<file path="config.mk">
export PLATFORM = ihp-sg13g2
export DESIGN_NAME = apb_slave_mem_flat
export DESIGN_NICKNAME = d
export VERILOG_FILES = /design/src/rtl/apb_slave_mem_if.sv /design/src/rtl/apb_slave_mem.sv /design/src/flat_wrapper.sv
export SDC_FILE = /design/constraint.sdc
export NUM_CORES = 1
export LEC_CHECK = 0
export BUFFER_PORTS_ARGS = -buffer_cell sg13g2_buf_2
export CAP_MARGIN = 20
export CORE_UTILIZATION = 55
export CTS_CLUSTER_SIZE = 5
export DETAILED_ROUTE_END_ITERATION = 16
export MAX_ROUTING_LAYER = Metal4
export PLACE_DENSITY = 0.85
export SLEW_MARGIN = 10
export SYNTH_ARGS = -nofsm -noshare
export SYNTH_HDL_FRONTEND = slang
export SYNTH_SLANG_ARGS = --single-unit
</file>
<file path="constraint.sdc">
create_clock -name Pclk -period 1.3 [get_ports Pclk]
set_input_delay 0.065 -clock Pclk [delete_from_list [all_inputs] [get_ports Pclk]]
set_output_delay 0.065 -clock Pclk [all_outputs]
set_load 0.05 [all_outputs]
</file>
<file path="src/rtl/apb_slave_mem_if.sv">
// APB bus bundle (4-bit address, 8-bit data) between one master and one completer.
// The master modport drives the request side; the slave modport drives the response.
interface apb_slave_mem_if;
  logic       Psel;
  logic       Penable;
  logic       Pwrite;
  logic [3:0] Paddr;
  logic [7:0] PWdata;
  logic [7:0] PRdata;
  logic       Pready;
  logic       Pslverr;

  modport master (
    output Psel, Penable, Pwrite, Paddr, PWdata,
    input  PRdata, Pready, Pslverr
  );

  modport slave (
    input  Psel, Penable, Pwrite, Paddr, PWdata,
    output PRdata, Pready, Pslverr
  );
endinterface

</file>
<file path="src/rtl/apb_slave_mem.sv">
// APB completer holding a 16x8 register file; addresses >= ADDR_LIMIT answer with Pslverr.
// Define APB_SLAVE_WAIT_EN to stretch every transfer by WAIT_CYCLES wait states.
module apb_slave_mem #(
  parameter int unsigned ADDR_LIMIT  = 12,
  parameter int unsigned WAIT_CYCLES = 2
) (
  input logic             Pclk,
  input logic             Presetn,
  apb_slave_mem_if.slave  bus
);

  typedef enum logic [1:0] {IDLE, SETUP, ACCESS} state_e;

  state_e     state_q, state_d;
  logic [7:0] mem_q [16];
  logic [7:0] mem_d [16];

  logic in_xfer;
  logic active;
  logic cnt_zero;
  logic complete;
  logic addr_err;

  assign in_xfer  = (state_q == SETUP) || (state_q == ACCESS);
  assign active   = bus.Psel & bus.Penable & in_xfer;
  assign complete = active & cnt_zero;
  assign addr_err = (32'(bus.Paddr) >= ADDR_LIMIT);

`ifdef APB_SLAVE_WAIT_EN
  localparam logic [2:0] WAIT_LOAD = WAIT_CYCLES[2:0];

  logic [2:0] cnt_q, cnt_d;

  // Counter is armed by every setup phase and drains one step per Penable cycle.
  always_comb begin
    cnt_d = cnt_q;
    if (bus.Psel && !bus.Penable) begin
      cnt_d = WAIT_LOAD;
    end else if (active && (cnt_q != 3'd0)) begin
      cnt_d = cnt_q - 3'd1;
    end
  end

  always_ff @(posedge Pclk or negedge Presetn) begin
    if (!Presetn) begin
      cnt_q <= 3'd0;
    end else begin
      cnt_q <= cnt_d;
    end
  end

  assign cnt_zero = (cnt_q == 3'd0);
`else
  logic unused_wait_cfg;

  assign unused_wait_cfg = ^WAIT_CYCLES;
  assign cnt_zero        = 1'b1;
`endif

  // SETUP means a setup phase was seen; a completed transfer always returns to IDLE,
  // so a back-to-back setup phase re-enters SETUP on the following edge.
  always_comb begin
    state_d = state_q;
    unique case (state_q)
      IDLE: begin
        if (bus.Psel && !bus.Penable) state_d = SETUP;
      end
      SETUP: begin
        if (!bus.Psel) begin
          state_d = IDLE;
        end else if (bus.Penable) begin
          state_d = cnt_zero ? IDLE : ACCESS;
        end
      end
      ACCESS: begin
        if (!bus.Psel || !bus.Penable || cnt_zero) state_d = IDLE;
      end
      default: state_d = IDLE;
    endcase
  end

  always_comb begin
    mem_d = mem_q;
    if (complete && bus.Pwrite && !addr_err) begin
      mem_d[bus.Paddr] = bus.PWdata;
    end
  end

  always_ff @(posedge Pclk or negedge Presetn) begin
    if (!Presetn) begin
      state_q <= IDLE;
      for (int i = 0; i < 16; i++) begin
        mem_q[i] <= 8'h00;
      end
    end else begin
      state_q <= state_d;
      mem_q   <= mem_d;
    end
  end

  assign bus.Pready  = complete;
  assign bus.Pslverr = complete & addr_err;
  assign bus.PRdata  = (complete && !bus.Pwrite && !addr_err) ? mem_q[bus.Paddr] : 8'h00;

endmodule

</file>
<file path="src/flat_wrapper.sv">
// flat-port wrapper written by rule: the top's interface ports become plain ports
module apb_slave_mem_flat 
#(
  parameter int unsigned ADDR_LIMIT  = 12,
  parameter int unsigned WAIT_CYCLES = 2
)
  (Pclk, Presetn, bus_Psel, bus_Penable, bus_Pwrite, bus_Paddr, bus_PWdata, bus_PRdata, bus_Pready, bus_Pslverr);
  apb_slave_mem_if bus_i ();
  input logic Pclk;
  input logic Presetn;
  input wire logic [$bits(bus_i.Psel)-1:0] bus_Psel;
  input wire logic [$bits(bus_i.Penable)-1:0] bus_Penable;
  input wire logic [$bits(bus_i.Pwrite)-1:0] bus_Pwrite;
  input wire logic [$bits(bus_i.Paddr)-1:0] bus_Paddr;
  input wire logic [$bits(bus_i.PWdata)-1:0] bus_PWdata;
  output wire logic [$bits(bus_i.PRdata)-1:0] bus_PRdata;
  output wire logic [$bits(bus_i.Pready)-1:0] bus_Pready;
  output wire logic [$bits(bus_i.Pslverr)-1:0] bus_Pslverr;
  assign bus_i.Psel = bus_Psel;
  assign bus_i.Penable = bus_Penable;
  assign bus_i.Pwrite = bus_Pwrite;
  assign bus_i.Paddr = bus_Paddr;
  assign bus_i.PWdata = bus_PWdata;
  assign bus_PRdata = bus_i.PRdata;
  assign bus_Pready = bus_i.Pready;
  assign bus_Pslverr = bus_i.Pslverr;
  apb_slave_mem #(.ADDR_LIMIT(ADDR_LIMIT), .WAIT_CYCLES(WAIT_CYCLES)) u_core (.Pclk(Pclk), .Presetn(Presetn), .bus(bus_i));
endmodule
</file>
==> metrics.md <==
| Metric | Value |
|---|---|
| Final worst path period need | `1.29 ns` |
| Top cells by area, synth | `dfrbpq_1, mux2_1, mux4_1` |
| Post-synth top area cell | `dfrbpq_1` |
| Max Cap Viol | `0` |
| FMAX | `772 MHz` |
| Vias in the first global route | `3151` |
| Pwr/cell area | `665 nW/µm²` |
| RSZ-0062 raised after global routing | `true` |
| Ports | `27` |
| CTS Buf Count | `17` |
| CP max stage cell | `dfrbpq_1` |
| Status | `finished, violations left` |
| Max-fanout violation count | `1` |
| Routed Antenna Nets | `0` |
| Number of H-tree levels | `4` |
| Setup crit start | `u_core.state_q[0]` |
| Post-Syn Instances | `308` |
| Synth unique cells | `20` |
| Chip Width | `158 µm` |
| Delay of the slowest critical-path stage | `0.19 ns` |
| GRT Util Overall | `11.3%` |
| Worst r2r path cells | `5` |
| Fraction of layout cells with a size suffix above 1 | `18.3%` |
| Critical Path Source Type | `flop` |
| CTS tree | `built` |
| CTS max path bufs | `2` |
| Least-Margin Pin Slew | `0.271 ns` |
| CP endpoint kind | `primary output` |
| Layout Nets | `409` |
| # port buffers | `26` |
| FP Rows | `32` |
| Hold Path Class | `primary input to flop` |
| Leak | `407 nW` |
| RR Startpoint | `u_core.state_q[0]` |
| Min Hold Slack | `0.137 ns` |
| RR Endpoint | `u_core.mem_q[88]` |
| Max VDD drop | `11600 µV` |
| Sink Count | `97` |
| Fin crit share | `99.6%` |
| Violated checks | `max-fanout violations` |
| Clk slew on worst S/H paths | `0.04 ns` |
| Critical Path Sink | `bus_PRdata[7]` |
| Filler instances | `617` |
| Starting Density | `56.1%` |
| GP Congestion | `0.594` |
| Die H | `158 µm` |
| Total Routed Length | `14.2 mm` |
| Critical path class | `flop to primary output` |
| DRC | `0` |
| Arr. time, crit path | `1.23 ns` |
| Slew Limit Fails | `0` |
| Setup_tns | `0 ns` |
| Antenna cells | `0` |
| Critical path cell sequence | `nor2b_2, nand3_1, nor2_2, buf_8, a21o_1, buf_8` |
| Via/cell ratio | `6.99` |
| Iteration-0 DRC Markers | `138` |
| WL/cell | `35.0 µm` |
| Sequential area share after synthesis | `57.2%` |
| CP top delay family | `simple AND/OR/NAND/NOR gates` |
| Mapped Avg Cell Area | `27.0 µm²` |
| Final HPWL DP | `10.1 mm` |
| Slew Limit Headroom | `89.2%` |
| Post-synth top area share | `57.2%` |
| Mapped Area | `8310 µm²` |
| Layout area overhead | `15.1%` |
| Root Driver | `buf_4` |
| Endpoints failing setup | `0` |
| Worst Skew | `0.00781 ns` |
| Largest net degree at the start of global routing | `17` |
| Core area | `14800 µm²` |
| Worst-Skew Late Latency | `0.34 ns` |
| Hold Violations, Final | `0` |
| Die area | `24900 µm²` |
| YS warnings | `1` |
| Initial antenna violation count | `0` |
| Crit-path max FO | `8` |
| Pre-Repair DR Iteration Count | `4` |
| Tap Cells | `0` |
| Flop-to-flop setup slack | `0.07 ns` |
| Buffers and inverters on the worst path | `2` |
| Flops & latches, synth | `97` |
| Synth Net Count | `325` |
| Levels on crit path | `6` |
| CP most frequent cell | `buf_8` |
| Overflow after GRT | `0` |
| Worst endpoint required time | `1.24 ns` |
| Via count | `2832` |
| First-pass GRT wire length | `22.3 mm` |
metrics by stage:
step	power [mW]	setup slack [ns]	std cells	area [µm²]	utilization, %
after global routing	6.52	-0.0929	405	9560	64.6
after floorplan	4.53	0.179	308	8310	-
final	6.36	0.00542	405	9560	64.6
after global placement	4.65	0.151	360	8750	59.1
after detailed placement	4.66	0.0886	360	8750	59.1
after CTS	6.37	-0.0116	405	9490	64.1
how the worst min path moves through the flow:
stage	cells past startpoint	end	start	slack (ns)
2_1_floorplan	1	u_core.state_q[0]	bus_Penable	0.12
3_3_place_gp	2	u_core.state_q[0]	bus_Penable	0.20
6_report	4	u_core.mem_q[55]	bus_Paddr[0]	0.14
3_5_place_dp	2	u_core.state_q[0]	bus_Penable	0.20
4_1_cts	4	u_core.mem_q[55]	bus_Paddr[0]	0.13
5_1_grt	4	u_core.mem_q[55]	bus_Paddr[0]	0.12
final cells by class:
cell class / instances / area, µm² / area share [%]
Multi-Input combinational cell: 180 / 3220 / 33.7
Sequential cell: 97 / 4750 / 49.7
Clock inverter: 15 / 81.6 / 0.854
Clock buffer: 17 / 392 / 4.10
Timing Repair Buffer: 96 / 1120 / 11.7
cells in the final DEF (no fill, tap or decap), types with 2 or more instances in the layout:
cell type      count
nor2_1            10
buf_2             35
a21o_1             8
nor2b_1            2
buf_4              3
dlygate4sd3_1     11
buf_1             33
nand2b_1          10
nand2_1            9
dfrbpq_1          97
inv_1             15
mux2_1            96
mux4_1            24
buf_8             31
a21oi_1            8
nand3_1            3
nor3_1             2
worst min-delay path, delay by kind of cell:
| family | cells | cell delay [ns] |
|---|---|---|
| AND/OR/NAND/NOR | 2 | 0.16 |
| multiplexers | 1 | 0.10 |
| buffers and inverters | 1 | 0.09 |
flip-flops by register name (all words and copies together), names as in the netlist:
| signal | flops |
|---|---|
| u_core.state_q | 1 |
| u_core.mem_q | 96 |
cell usage after synthesis, drive strengths merged:
cell / number
dfrbpq: 97
a21oi: 8
mux2: 96
nand2b: 10
and3: 2
nor3: 3
buf: 31
mux4: 24
nand3: 3
and2: 1
nand2: 10
nor2: 11
nand4: 1
a21o: 8
nor2b: 3
cell families (layout without fill, tap and decap cells):
kind of cell,after synthesis,after routing,synth area share [%]
multiplexers,120,120,32.0
buffers and inverters,31,128,4.13
AND/OR/NAND/NOR,44,44,4.59
AO/OA/AOI/OAI,16,16,2.10
flip-flops,97,97,57.2
routing by layer:
metal	vias to the layer above	global-route usage [%]	wire length (µm)
Metal1	1403	-	-
Metal5	-	-	0
Metal4	0	0	370
Metal2	1374	20.1	7310
Metal3	55	13.3	6500
repair_timing:
action                                 in CTS  in global routing
cloned                                      0                  0
resized for setup                          12                 12
pin swaps                                   2                  2
setup buffers                               2                  0
setup endpoints to repair                   8                 26
hold buffers                               11                  0
endpoints found under the hold margin      38                  0
power by group:
group          total [mW]  internal, mW  switching (mW)
logic               0.380         0.225           0.155
registers            4.26          4.22          0.0484
clock network        1.72         0.964           0.751
No activity file was read; power rests on OpenSTA's default activity.
